**config.mk**
```make
export PLATFORM = ihp-sg13g2
export DESIGN_NAME = serial_tx
export DESIGN_NICKNAME = d
export VERILOG_FILES = /design/src/rtl/serial_tx.sv
export SDC_FILE = /design/constraint.sdc
export NUM_CORES = 1
export LEC_CHECK = 0
export ABC_AREA = 1
export BUFFER_PORTS_ARGS = -buffer_cell sg13g2_buf_2
export CAP_MARGIN = 20
export CORE_AREA = 20 20 83 86
export CTS_CLUSTER_DIAMETER = 60
export DETAILED_ROUTE_END_ITERATION = 12
export DIE_AREA = 0 0 103 106
export PLACE_DENSITY_LB_ADDON = 0.25
export RECOVER_POWER = 50
export SLEW_MARGIN = 20
export SYNTH_ARGS = -nofsm -noshare
export SYNTH_HDL_FRONTEND = slang
export SYNTH_SLANG_ARGS = --single-unit
```
**constraint.sdc**
```tcl
create_clock -name clk -period 1 [get_ports clk]
set_input_delay 0.1 -clock clk [delete_from_list [all_inputs] [get_ports clk]]
set_output_delay 0.1 -clock clk [all_outputs]
set_load 0.01 [all_outputs]
```
**src/rtl/serial_tx.sv**
```systemverilog
// serial_tx: frames a WIDTH-bit word (start, LSB-first data, stop) onto tx.
// Define SERIAL_TX_PARITY_EN to insert an even-parity bit before the stop bit.
module serial_tx #(
    parameter int WIDTH = 4
) (
    input  logic             clk,
    input  logic             reset,
    input  logic             enabled,
    input  logic             load,
    input  logic [WIDTH-1:0] data_in,
    output logic             tx,
    output logic             busy,
    output logic             done
);

    localparam int CW = (WIDTH > 1) ? $clog2(WIDTH) : 1;
    localparam logic [CW-1:0] LAST = CW'(WIDTH - 1);

    typedef enum logic [2:0] {
        IDLE  = 3'd0,
        START = 3'd1,
        DATA  = 3'd2,
        PAR   = 3'd3,
        STOP  = 3'd4
    } state_t;

    state_t           state;
    logic [WIDTH-1:0] sh;
    logic [WIDTH-1:0] sh_nxt;
    logic [CW-1:0]    cnt;

`ifdef SERIAL_TX_PARITY_EN
    logic par;
`endif

    // tx is registered, so each DATA edge drives the bit the shift exposes
    assign sh_nxt = sh >> 1;

    always_ff @(posedge clk) begin
        if (!reset) begin
            state <= IDLE;
            sh    <= '0;
            cnt   <= '0;
            tx    <= 1'b1;
            busy  <= 1'b0;
            done  <= 1'b0;
`ifdef SERIAL_TX_PARITY_EN
            par   <= 1'b0;
`endif
        end else if (enabled) begin
            done <= 1'b0;
            unique case (state)
                IDLE: begin
                    if (load) begin
                        state <= START;
                        sh    <= data_in;
                        cnt   <= '0;
                        tx    <= 1'b0;
                        busy  <= 1'b1;
`ifdef SERIAL_TX_PARITY_EN
                        par   <= ^data_in;
`endif
                    end
                end
                START: begin
                    state <= DATA;
                    tx    <= sh[0];
                end
                DATA: begin
                    sh  <= sh_nxt;
                    cnt <= cnt + 1'b1;
                    if (cnt == LAST) begin
`ifdef SERIAL_TX_PARITY_EN
                        state <= PAR;
                        tx    <= par;
`else
                        state <= STOP;
                        tx    <= 1'b1;
`endif
                    end else begin
                        tx <= sh_nxt[0];
                    end
                end
`ifdef SERIAL_TX_PARITY_EN
                PAR: begin
                    state <= STOP;
                    tx    <= 1'b1;
                end
`endif
                STOP: begin
                    state <= IDLE;
                    tx    <= 1'b1;
                    busy  <= 1'b0;
                    done  <= 1'b1;
                end
                default: begin
                    state <= IDLE;
                    tx    <= 1'b1;
                    busy  <= 1'b0;
                end
            endcase
        end
    end

endmodule

```
==> impl.org, run 1 <==
** Die
- Once the floorplan was initialized, standard cells occupied 31.30% of the core.
- For this floorplan the total number of well-tap instances is 0.
- The die is 103 µm wide.
- Measured along the y axis, the die boundary spans 106 µm.
- The die covers 0.01092 mm².
- I/O pin count :: 11
- The floorplan step defined a core boundary enclosing 0.003774 mm².
- Row generation in the floorplan step produced 16 rows.

** Logic synthesis
- Fraction of the mapped netlist area in simple logic gates :: 33.03%
- YS warnings :: 1
- In this run the mean area of a mapped cell was 13.90 µm².
- In the post-synthesis netlist, the biggest area contributors are dfrbpq_1 (50%), nand2_1 (9.8%), a21oi_1 (9.2%).
- Part of the Yosys area used for sequential elements :: 49.77%
- Most repeated cell in the gate-level netlist after synthesis :: nand2_1
- Counting flops and latches in the post-synthesis netlist gives 12.
- The synthesized netlist devotes 0% of its cell area to XOR and XNOR gates.
- By count the netlist is led by nand2_1 (16), a21oi_1 (12), dfrbpq_1 (12), nor2_1 (11), inv_1 (8).
- Gate Count Post-Synth :: 85
- After synthesis, the largest family of logic cells by area is simple AND/OR/NAND/NOR gates.
- Post-synthesis instance area :: 0.001181 mm²
- Summing the areas of all compound-gate instances in the mapped netlist gives 12.29% of the synthesized area.
- For this run, the leading register cell type out of synthesis is dfrbpq_1.
- Multiplexer area fraction after synthesis :: 0%
- Library cell occupying the most area in the post-synthesis netlist :: dfrbpq_1
- Number of distinct standard cells referenced by the synthesized netlist :: 15
- Share of the synthesized area in the top cell type :: 49.77%

** Min path
- Min-Delay Startpoint :: enabled
- Type of the tightest min-delay check :: in2reg
- The path with the worst hold slack has its endpoint at done.
- The worst hold path was traced through 2 stages.

** Power and ir drop
- Cell internal power was estimated by the tool at 0.0008414 W.
- Register share of total power :: 67.8%
- In this run the power density over the cells is 761.4 mW/mm².
- The worst-case IR drop observed on VDD is 7801 µV.
- In this run switching power makes up 21.50% of total power.
- In this run, the combinational gates consume 17.4% of the power.
- The analysis attributes to cell leakage a power of 149.3 nW.
- The analysis attributes to net switching a power of 0.0002304 W.
- Portion of total power attributed to the clock network :: 14.8%

** STA
- Number of hold violations in the final report :: 0
- Final critical-path share of the clock period :: 93.94%
- Clock skew on the completed layout was measured at 0.002513 ns.
- Final hold analysis gives a worst-case slack of 0.1280 ns.
- For the final routed database, the setup TNS stands at 0 ns.
- For this run, the top clock speed supported by timing is 1064 MHz.
- Worst Tran Pin Value :: 0.1745 ns
- Max-slew violation total from the final report :: 0
- Max transition margin :: 93.04%
- Setup repair after global routing could not meet its margin everywhere.
- Number of setup violations in the final report :: 0
- The max-fanout violation count is 0.
- Clock period minus worst slack :: 0.9394 ns

** Worst setup path
- The critical path is of the reg2reg type.
- By instance count, the cell type seen most on the critical path is nand2_1.
- For the worst setup path, the data required time is 1.05 ns.
- Traced cell by cell, the critical path runs through nor2_2, nand3_1, nand2_2, nor2b_2, nand2_1, nand2_1, nor2_1.
- The slowest stage of the critical path is the dfrbpq_2 cell.
- Together, buffers and inverters on the worst path number 0.
- Worst setup slack for register-to-register paths :: 0.06 ns
- STA classifies the critical path startpoint as a flip-flop.
- Endpoint of the lowest-slack register-to-register path :: sh[0]
- FF-to-FF Start :: state[2]
- Slowest Stage Delay on Critical Path :: 0.22 ns
- For the worst setup path, the data arrival time is 0.99 ns.
- Along the worst path, the maximum fanout reaches 6.
- Counting cells, the worst reg-to-reg path comes to 7.
- Largest delay share family, worst path :: simple AND/OR/NAND/NOR gates
- Element type at the critical path end :: flip-flop

** Global routing
- The number of antenna violations at the first check in global routing came to 0.
- Number of global-route vias before repair :: 622
- GRT Overall Usage :: 3.015%
- The first global-routing pass estimated 3448 µm of wire.
- Largest net degree at the start of global routing :: 9
- GRT overflow :: 0

** Clock tree
- Clock-pin slew reported for the worst setup and hold paths after clock tree synthesis :: 0.07 ns
- Clock buffer count from CTS :: 3
- Insertion delay to the later sink of the worst-skew pair :: 0.17 ns
- Num Clock Sinks :: 12
- TritonCTS built the clock tree.
- The clock passes through at most 2 buffers.
- CTS placed an instance of buf_2 at the clock tree root.
- Max H-tree Level :: 1

** Finish
- Cells with a size suffix above 1 make up 17.86% of the layout.
- Synth-to-layout area growth :: 19.20%
- Once layout is complete, the cells apart from fillers number 112.
- Number of nets in the final layout :: 122
- The number of antenna diodes in the final layout is 0.
- Util after Layout :: 37.31%

** Route
- The detailed router finished its first iteration with 68 violations.
- For this run, design rule violations remaining after detail routing come to 0.
- Total via count after detailed routing :: 588
- Final WL :: 2103 µm
- Dividing the detail-routed wire length by the instance count gives 18.78 µm.
- In the routed layout, each cell is associated on average with a via count of 5.250.
- Number of search-and-repair iterations in the first detailed-routing pass :: 3
- Count of nets left with antenna violations after detail routing :: 0

** Place
- Number of buffers added on ports :: 10
- Once placement completed, the tool counted placed cells totaling 107.
- Placer's final routability congestion estimate :: 0.4882
- Half-perimeter wire length after detailed placement :: 1670 µm

** Flow run
- Number of maximum-capacitance violations :: 0

** Run status
- The run finished with clean final reports.
## kinds of logic (layout without fill, tap and decap cells)
logic type	after synthesis	in the layout
compound gates	16	16
other cells	1	12
simple gates	47	47
flops	12	12
buf+inv	9	25
## cells in the final DEF, fill, tap and decap left out, drive strengths merged
| cell | Yosys | final |
|---|---|---|
| a21oi | 12 | 12 |
| buf | 0 | 16 |
| dfrbpq | 12 | 12 |
| inv | 9 | 9 |
| nand2 | 19 | 19 |
| nand3 | 5 | 5 |
| nand4 | 1 | 1 |
| nor2 | 12 | 12 |
| nor2b | 8 | 8 |
| nor3 | 2 | 2 |
| o21ai | 4 | 4 |
| tiehi | 1 | 12 |
## metrics by stage
stage	instance area, µm²	setup WS [ns]	total power (W)
floorplan	1261	0.1664	0.0008612
global route	1408	-0.02932	0.001134
detailed placement	1359	0.06479	0.0009195
global placement	1359	0.08270	0.0009173
finish	1408	0.06056	0.001072
CTS	1386	0.04118	0.001076
## worst max path at each step
| stage | slack (ns) | endpoint | cells past startpoint | startpoint |
|---|---|---|---|---|
| floorplan | 0.17 | busy | 7 | state[0] |
| global placement | 0.08 | sh[3] | 5 | state[1] |
| detailed placement | 0.06 | sh[0] | 7 | state[0] |
| CTS | 0.04 | sh[0] | 7 | state[0] |
| global route | -0.03 | sh[2] | 7 | state[2] |
| finish | 0.06 | sh[0] | 7 | state[2] |
## flip-flops by register name, indices dropped and copies added (netlist names)
signal / count
busy: 1
cnt: 2
state: 3
sh: 4
done: 1
tx: 1
## power groups by stage
stage / registers (W) / logic [W] / clock network, W
after floorplan: 0.000734 / 0.000127 / 0
after global placement: 0.000736 / 0.000181 / 0
after detailed placement: 0.000737 / 0.000182 / 0
after CTS: 0.000723 / 0.000183 / 0.000170
after global routing: 0.000730 / 0.000214 / 0.000191
final: 0.000727 / 0.000186 / 0.000158
## worst reg2reg max path, stage by stage, from the launching register on
cell and delay [ns]:
dfrbpq_2 0.22, nor2_2 0.11, nand3_1 0.17, nand2_2 0.10, nor2b_2 0.08, nand2_1 0.04, nand2_1 0.04, nor2_1 0.05
## layer usage
metal   GRT usage (%)  vias to the layer above  routed length [µm]
Metal1              -                      325                   -
Metal2          7.218                      254                 955
Metal3          5.135                        9                1080
Metal4              0                        0                  68
Metal5              0                        -                   0
## timing repair
item                                    in CTS  in global routing
endpoints found under the setup margin       0                  9
gates resized for setup                      0                  4
setup buffers                                0                  2
hold buffers                                 0                  0
hold endpoints to repair                     0                  0
## final cells by class
type	instances	area, µm²
inverter	9	52.62
multi-input combinational	63	542.5
timing repair buffer	13	107.1
clock buffer	3	27.22
fill	263	2366
tie	12	87.09
sequential	12	591.5
Note: power is estimated with default switching activity, not from simulation.
==> run 2, diff against run 1 <==
Settings changed: RECOVER_POWER 50 to default.
==> run 2 against run 1 <==
  * Clock power is essentially flat
  * Sequential cell count is the same
  * Clock skew is essentially flat
  * Critical path depth is the same
  * Largest cell class unchanged
  * Cell count is the same
==> impl.org, run 2 (synthesis gave the netlist of run 1 again) <==
** Run status
- The run finished with clean final reports.

** STA
- The max-slew violation count was 0 (unchanged).
- The max-fanout violation count was 0 (unchanged).
- The final worst-path cycle share came to 93.93% (about the same).
- The pin slew with the least headroom to its limit was 0.1745 ns (unchanged).
- The worst hold margin is 0.1284 ns (+0.0003420 ns).
- Max transition margin :: 93.04% (unchanged)
- The setup TNS came to 0 ns (unchanged).
- Clock period minus worst slack :: 0.9393 ns (-0.0001164 ns)
- Setup repair after global routing could not meet its margin everywhere.
- Largest clock skew in the final design :: 0.002771 ns (+0.0002576 ns)
- The count of endpoints failing hold in the final timing report is 0 (unchanged).
- Fmax achieved :: 1065 MHz (about the same)
- Worst setup margin :: 0.06068 ns (+0.0001164 ns)
- The total of endpoints with negative setup slack in the final report is 0 (unchanged).

** Route
- Count of nets left with antenna violations after detail routing :: 0 (unchanged)
- The first-pass iteration count of the detailed router came to 3 (unchanged).
- The iteration-0 DRC count of the detailed router is 41 (-40%).
- The per-cell via count in the routed design was 5.241 (-0.17%).
- The routed length per instance was 18.80 µm (+0.14%).
- The remaining routing DRC violations was 0 (unchanged).
- The total length of routed wires was 2106 µm (+0.14%).
- The total vias in the final route is 587 (-0.17%).

** Clock tree
- The total clock sinks is 12 (unchanged).
- The clock latency reported for the late side of the worst-skew pair came to 0.17 ns (about the same).
- The total clock buffers created by CTS came to 3 (unchanged).
- The quantity of hold-fixing buffers added after cts is 0 (unchanged).
- The clock transition at the registers of the reported paths was 0.07 ns (about the same).
- TritonCTS built the clock tree.
- Buffers from clock root to sink, at most :: 2 (unchanged)
- Max H-tree Level :: 1 (unchanged)
- CTS placed an instance of buf_2 at the clock tree root.

** Finish
- The number of flip-flops under the largest register name came to 4 (unchanged).
- Biggest regs :: sh x4, state x3, cnt x2
- Most common library cell in the layout ignoring fill and taps :: nand2_1
- More flip-flops sit in one register than any other, and that register is sh.
- Antenna diode instance count :: 0 (unchanged)
- Number of nets in the final layout :: 122 (unchanged)
- Compared with the post-synthesis result, the final layout area differs by 19.66%.
- The fraction of the core area covered by cells at the end of the flow came to 37.45% (+0.14 points).
- The fill cell instance count of the final layout was 260 (-1.1%).
- The flip-flop and latch area is 591.5 µm² (unchanged).
- Share of post-route cells with drive strength above 1 :: 20.54% (+2.7 points)
- In the layout the commonest cells are nand2_1 (16), buf_2 (13), a21oi_1 (12), tiehi (12), nor2_1 (11).
- Post-Layout Inst Area :: 0.001413 mm² (+0.39%)
- Area used by multi-input combinational logic :: 542.5 µm² (unchanged)

** Global routing
- Gr busiest metal :: Metal2
- Metal4 global-route usage :: 0% (unchanged)
- Number of antenna violations at the first check in global routing :: 0 (unchanged)
- Metal2 Use GR :: 7.218% (unchanged)
- Number of global-route vias before repair :: 622 (unchanged)
- The total track usage came to 3.015% (unchanged).
- The residual overflow from global routing was 0 (unchanged).
- Global-route wire length before repair :: 3448 µm (unchanged)
- Metal3 track demand over resource in global routing :: 5.135% (unchanged)
- The pin count of the biggest net entering global routing was 9 (unchanged).

** Worst setup path
- In this design, the critical path's most frequently occurring cell is nand2_1.
- Walking the worst path, the cells encountered are nor2_2, nand3_1, nand2_2, nor2b_2, nand2_1, nand2_1, nor2_1.
- The delay contributed by the slowest stage of the critical path was 0.22 ns (about the same).
- The worst setup path is captured at a flip-flop.
- The required arrival time at the worst endpoint came to 1.05 ns (about the same).
- Library cell contributing the largest single delay on the critical path :: dfrbpq_2
- Class of the most critical setup path :: reg2reg
- Worst-path maximum fanout :: 6 (unchanged)
- Critical Path AT :: 0.99 ns (about the same)
- The worst setup path is launched from a flip-flop.

** Power and ir drop
- The reported leakage power is 149.5 nW (+0.15%).
- Worst-case vdd ir drop :: 6786 µV (-13%)
- The power per unit of standard cell area was 760.2 mW/mm² (-0.16%).

** Place
- Post-Place Cell Area :: 0.001359 mm² (unchanged)
- The total of buffers placed on input and output ports came to 10 (unchanged).
- Placer's final routability congestion estimate :: 0.4882 (unchanged)
- Half-perimeter wire length after detailed placement :: 1670 µm (unchanged)
- The worst slack at placement came to 0.06479 ns (unchanged).

** Die
- The horizontal die dimension was 103 µm (unchanged).
- Tap cell count :: 0 (unchanged)
- The floorplan row count was 16 (unchanged).
- The starting utilization of the core area is 31.30% (unchanged).
- Vertical die dimension :: 106 µm (unchanged)
- Floorplan Core Area :: 0.003774 mm² (unchanged)
- I/O pin count :: 11 (unchanged)
- The die outline area was 0.01092 mm² (unchanged).

** Flow run
- The max-capacitance violation count is 0 (unchanged).

** Min path
- In this run the worst hold path is classified as in2reg.
[run 2: cell count changes in the layout (fill, tap and decap cells not counted)]
cell,previous run,this run
buf_1,6,3
buf_2,10,13
[run 2: where the power goes]
part | total (W) | switching [W] | internal (W)
Combinational | 0.000189 | 0.000111 | 0.0000780
Clock | 0.000158 | 0.0000979 | 0.0000602
Sequential | 0.000727 | 0.0000216 | 0.000706
[run 2: final cells by class]
cell class,count,share of cell area [%]
flip-flops and latches,12,41.85
inverters,9,3.723
repair buffers,13,7.959
clock buffers,3,1.926
tie cells,12,6.162
multi-input cells,63,38.38
[run 2: worst max-delay path: cells and delay by family (launching register included)]
family	cells	cell delay (ns)
AND/OR/NAND/NOR	7	0.59
flip-flops	1	0.22
[run 2: path summary, 6_finish.rpt]
path	startpoint	end	slack [ns]	cells after the start
min	enabled	done	0.13	2
max	state[2]	sh[0]	0.06	7
max reg2reg	state[2]	sh[0]	0.06	7
min reg2reg	sh[3]	sh[3]	0.32	2
[run 2: routing by layer]
metal | up-vias | routed length [µm] | part of all wire (%)
Metal1 | 325 | - | -
Metal2 | 253 | 957 | 45
Metal3 | 9 | 1080 | 51
Metal4 | 0 | 68 | 3.2
Metal5 | - | 0 | 0
[run 2: stage by stage]
| stage | total power, W | cells |
|---|---|---|
| final | 0.001074 | 112 |
| after detailed placement | 0.0009195 | 107 |
| after global placement | 0.0009173 | 107 |
| after CTS | 0.001076 | 110 |
| after floorplan | 0.0008612 | 96 |
| after global routing | 0.001137 | 112 |
[run 2: timing repair]
action,CTS,global route
setup buffers,0,2
endpoints found under the setup margin,0,9
resized for setup,0,4
hold endpoints to repair,0,0
==> run 3, diff against run 2 <==
--- a/config.mk
+++ b/config.mk
@@ -9,4 +9,6 @@
 export BUFFER_PORTS_ARGS = -buffer_cell sg13g2_buf_2
 export CAP_MARGIN = 20
+export CELL_PAD_IN_SITES_DETAIL_PLACEMENT = 1
+export CELL_PAD_IN_SITES_GLOBAL_PLACEMENT = 1
 export CORE_AREA = 20 20 83 86
 export CTS_CLUSTER_DIAMETER = 60
==> constraint.sdc (replaced) <==
create_clock -name clk -period 1 [get_ports clk]
set_input_delay 0.1 -clock clk [delete_from_list [all_inputs] [get_ports clk]]
set_output_delay 0.1 -clock clk [all_outputs]
set_load 0.1 [all_outputs]
==> run 3 against run 2 <==
  * Cell count increased by 1.8%
  * Via count increased by 1.9%
  * First-iteration DRC count increased by 24%
  * Fmax increased by 2.1%
  * Critical endpoint is now sh[2]
  * Global-route usage increased by 0.19 points
  * Setup slack improved by 0.019 ns
  * Clock skew about the same
  * Clock power increased by 3%
  * Sequential power about the same
  * Register-to-register slack improved by 0.02 ns
  * Combinational power increased by 28%
  * Critical path depth increased by 1
==> impl.org, run 3 (synthesis gave the netlist of run 1 again) <==
** Finish
- Leading cell types in the layout, fill and taps excluded :: nand2_1 (16), buf_2 (14), a21oi_1 (12), tiehi (12), nor2_1 (11)
- The antenna diode count is 0 (unchanged).
- Flip-flop count of the largest register, all copies and words added :: 4 (unchanged)
- Util after Layout :: 37.69% (+0.24 points)
- In the final layout, the registers with the most flip-flops are sh x4, state x3, cnt x2.
- Most common library cell in the layout ignoring fill and taps :: nand2_1
- Biggest register :: sh
- Number of nets in the final layout :: 124 (+1.6%)
- The final instance area came to 0.001422 mm² (+0.64%).
- Compared with the post-synthesis result, the final layout area differs by 20.43%.
- The fill cell instance count of the final layout was 301 (+16%).
- Share of post-route cells with drive strength above 1 :: 20.18% (-0.36 points)

** Worst setup path
- The kind of cell with the highest combined delay along the critical path is simple AND/OR/NAND/NOR gates.
- Critical Path AT :: 0.98 ns (about the same)
- The setup path with the least slack is of type reg2reg.
- STA classifies the critical path startpoint as a flip-flop.
- Critical path's most frequent cell :: nand2_1
- The number of buffer and inverter instances along the worst setup path was 1 (+1).
- The biggest fanout along the worst timing path came to 8 (+2).
- Worst path required time :: 1.06 ns (about the same)
- The slowest stage of the critical path belongs to the cell dfrbpq_2.
- Worst-path cell chain :: nor2_2, buf_2, nand2_2, nor2b_1, a21oi_1, nand2_1, nand2_1, nor2_1
- Element type at the critical path end :: flip-flop
- The delay contributed by the slowest stage of the critical path was 0.23 ns (about the same).

** STA
- The post-route minimum period was 0.9203 ns (-0.01904 ns).
- The worst clock skew on the final layout is 0.002376 ns (-0.0003947 ns).
- Fmax achieved :: 1087 MHz (+2.1%)
- The max-slew violation count was 0 (unchanged).
- The final worst-path cycle share is 92.03% (-1.9 points).
- The total of endpoints with negative setup slack in the final report came to 0 (unchanged).
- The max-fanout violation count was 0 (unchanged).
- Worst Tran Pin Value :: 0.2145 ns (+0.03992 ns)
- The least setup slack across all paths after layout came to 0.07971 ns (+0.01904 ns).
- The count of endpoints failing hold in the final timing report was 0 (unchanged).
- Max transition margin :: 91.45% (-1.6 points)

** Route
- The total vias in the final route is 598 (+1.9%).
- The total length of routed wires was 2337 µm (+11%).
- The wire length on Metal2 came to 1320 µm (+38%).
- Drt first-iter violations :: 51 (+24%)
- The number of nets with antenna violations after routing is 0 (unchanged).
- DR DRC count :: 0 (unchanged)
- The per-cell via count in the routed design is 5.246 (about the same).
- Wire per inst :: 20.50 µm (+9.0%)
- Number of search-and-repair iterations in the first detailed-routing pass :: 4 (+1)
- Routed length on Metal4 :: 0 µm (-100%)
- The length of routed Metal3 wiring is 1017 µm (-5.8%).

** Clock tree
- Total of hold buffers inserted after clock tree synthesis :: 0 (unchanged)
- The level count of the clock H-tree came to 1 (unchanged).
- Clock tree synthesis selected as its root buffer the cell buf_2.
- The clock transition at the registers of the reported paths came to 0.07 ns (about the same).
- The maximum root-to-sink buffer count was 2 (unchanged).
- CTS tree :: built
- Num Clock Sinks :: 12 (unchanged)
- Clock buffer count from CTS :: 3 (unchanged)
- Insertion delay to the later sink of the worst-skew pair :: 0.17 ns (about the same)

** Global routing
- The residual overflow from global routing was 0 (unchanged).
- The pin count of the biggest net entering global routing is 9 (unchanged).
- Number of global-route vias before repair :: 620 (-0.32%)
- Number of antenna violations at the first check in global routing :: 0 (unchanged)
- The wire length of the first global-routing pass is 3722 µm (+7.9%).
- GRT Overall Usage :: 3.208% (+0.19 points)

** Place
- Placement-stage worst setup slack :: 0.03392 ns (-0.03087 ns)
- Number of buffers added on ports :: 10 (unchanged)
- The HPWL after detailed placement came to 1809 µm (+8.4%).
- The instance area after placement is 0.001359 mm² (unchanged).
- Placer's final routability congestion estimate :: 0.4718 (-3.4%)

** Flow run
- Number of maximum-capacitance violations :: 0 (unchanged)

** Power and ir drop
- Static Leak :: 136.2 nW (-8.9%)
- The peak ir drop on the vdd network came to 4416 µV (-35%).
- The power per unit of standard cell area is 795.6 mW/mm² (+4.7%).

** Die
- Die footprint :: 0.01092 mm² (unchanged)
- Initial core utilization :: 31.30% (unchanged)
- The tap cell count is 0 (unchanged).
- The floorplan die height came to 106 µm (unchanged).
- Floorplan Core Area :: 0.003774 mm² (unchanged)
- Row count :: 16 (unchanged)
- The boundary pin count is 11 (unchanged).
- The horizontal die dimension was 103 µm (unchanged).

** Min path
- Type of the tightest min-delay check :: in2reg

** Run status
- Run status :: finished clean
[run 3: cell types whose count changed in the layout (fill, tap and decap cells not counted)]
| cell | previous run | this run |
|---|---|---|
| buf_1 | 3 | 4 |
| nor3_1 | 1 | 2 |
| buf_2 | 13 | 14 |
| nor3_2 | 1 | 0 |
[run 3: repair_timing]
item / CTS / global route
setup endpoints to repair: 1 / 8
resized for setup: 1 / 2
setup buffers: 0 / 4
pin swaps: 1 / 2
[run 3: final timing paths]
| path | start | endpoint | slack [ns] | cells past startpoint |
|---|---|---|---|---|
| max | state[0] | sh[2] | 0.08 | 8 |
| min | enabled | done | 0.12 | 2 |
| max reg2reg | state[0] | sh[2] | 0.08 | 8 |
| min reg2reg | sh[3] | sh[3] | 0.32 | 2 |
[run 3: cell type report]
class / count / area, µm² / share of cell area [%]
repair buffers: 15 / 128.8 / 9.056
inverters: 9 / 52.62 / 3.699
tie cells: 12 / 87.09 / 6.122
multi-input cells: 63 / 535.2 / 37.63
flip-flops and latches: 12 / 591.5 / 41.58
clock buffers: 3 / 27.22 / 1.913
[run 3: power by group]
part	switching [W]	total, W	internal (W)
Sequential	0.0000213	0.000727	0.000705
Combinational	0.000157	0.000242	0.0000856
Clock	0.000103	0.000163	0.0000603
Total	0.000280	0.00113	0.000851
[run 3: metal layers]
layer / share of wire (%) / global-route usage [%] / vias up
Metal5: 0 / 0 / -
Metal4: 0 / 0 / 0
Metal3: 44 / 5.036 / 0
Metal2: 56 / 8.276 / 269
Metal1: - / - / 329
[run 3: worst reg2reg max path: cells and delay by family (launching register included)]
kind,cells,stage delay [ns]
DFF,1,0.23
buffers and inverters,1,0.10
and+or+nand+nor,6,0.42
AOI/OAI and AO/OA,1,0.05
[run 3: stage by stage]
stage | TNS [ns] | hold slack (ns) | instances | power (W)
3_5_place_dp | 0 | 0.3061 | 107 | 0.0009631
5_1_grt | -0.006075 | 0.1098 | 114 | 0.001191
3_3_place_gp | 0 | 0.2922 | 107 | 0.0009601
4_1_cts | 0 | 0.1157 | 110 | 0.001125
6_report | 0 | 0.1209 | 114 | 0.001132
2_1_floorplan | 0 | 0.1751 | 96 | 0.0009020
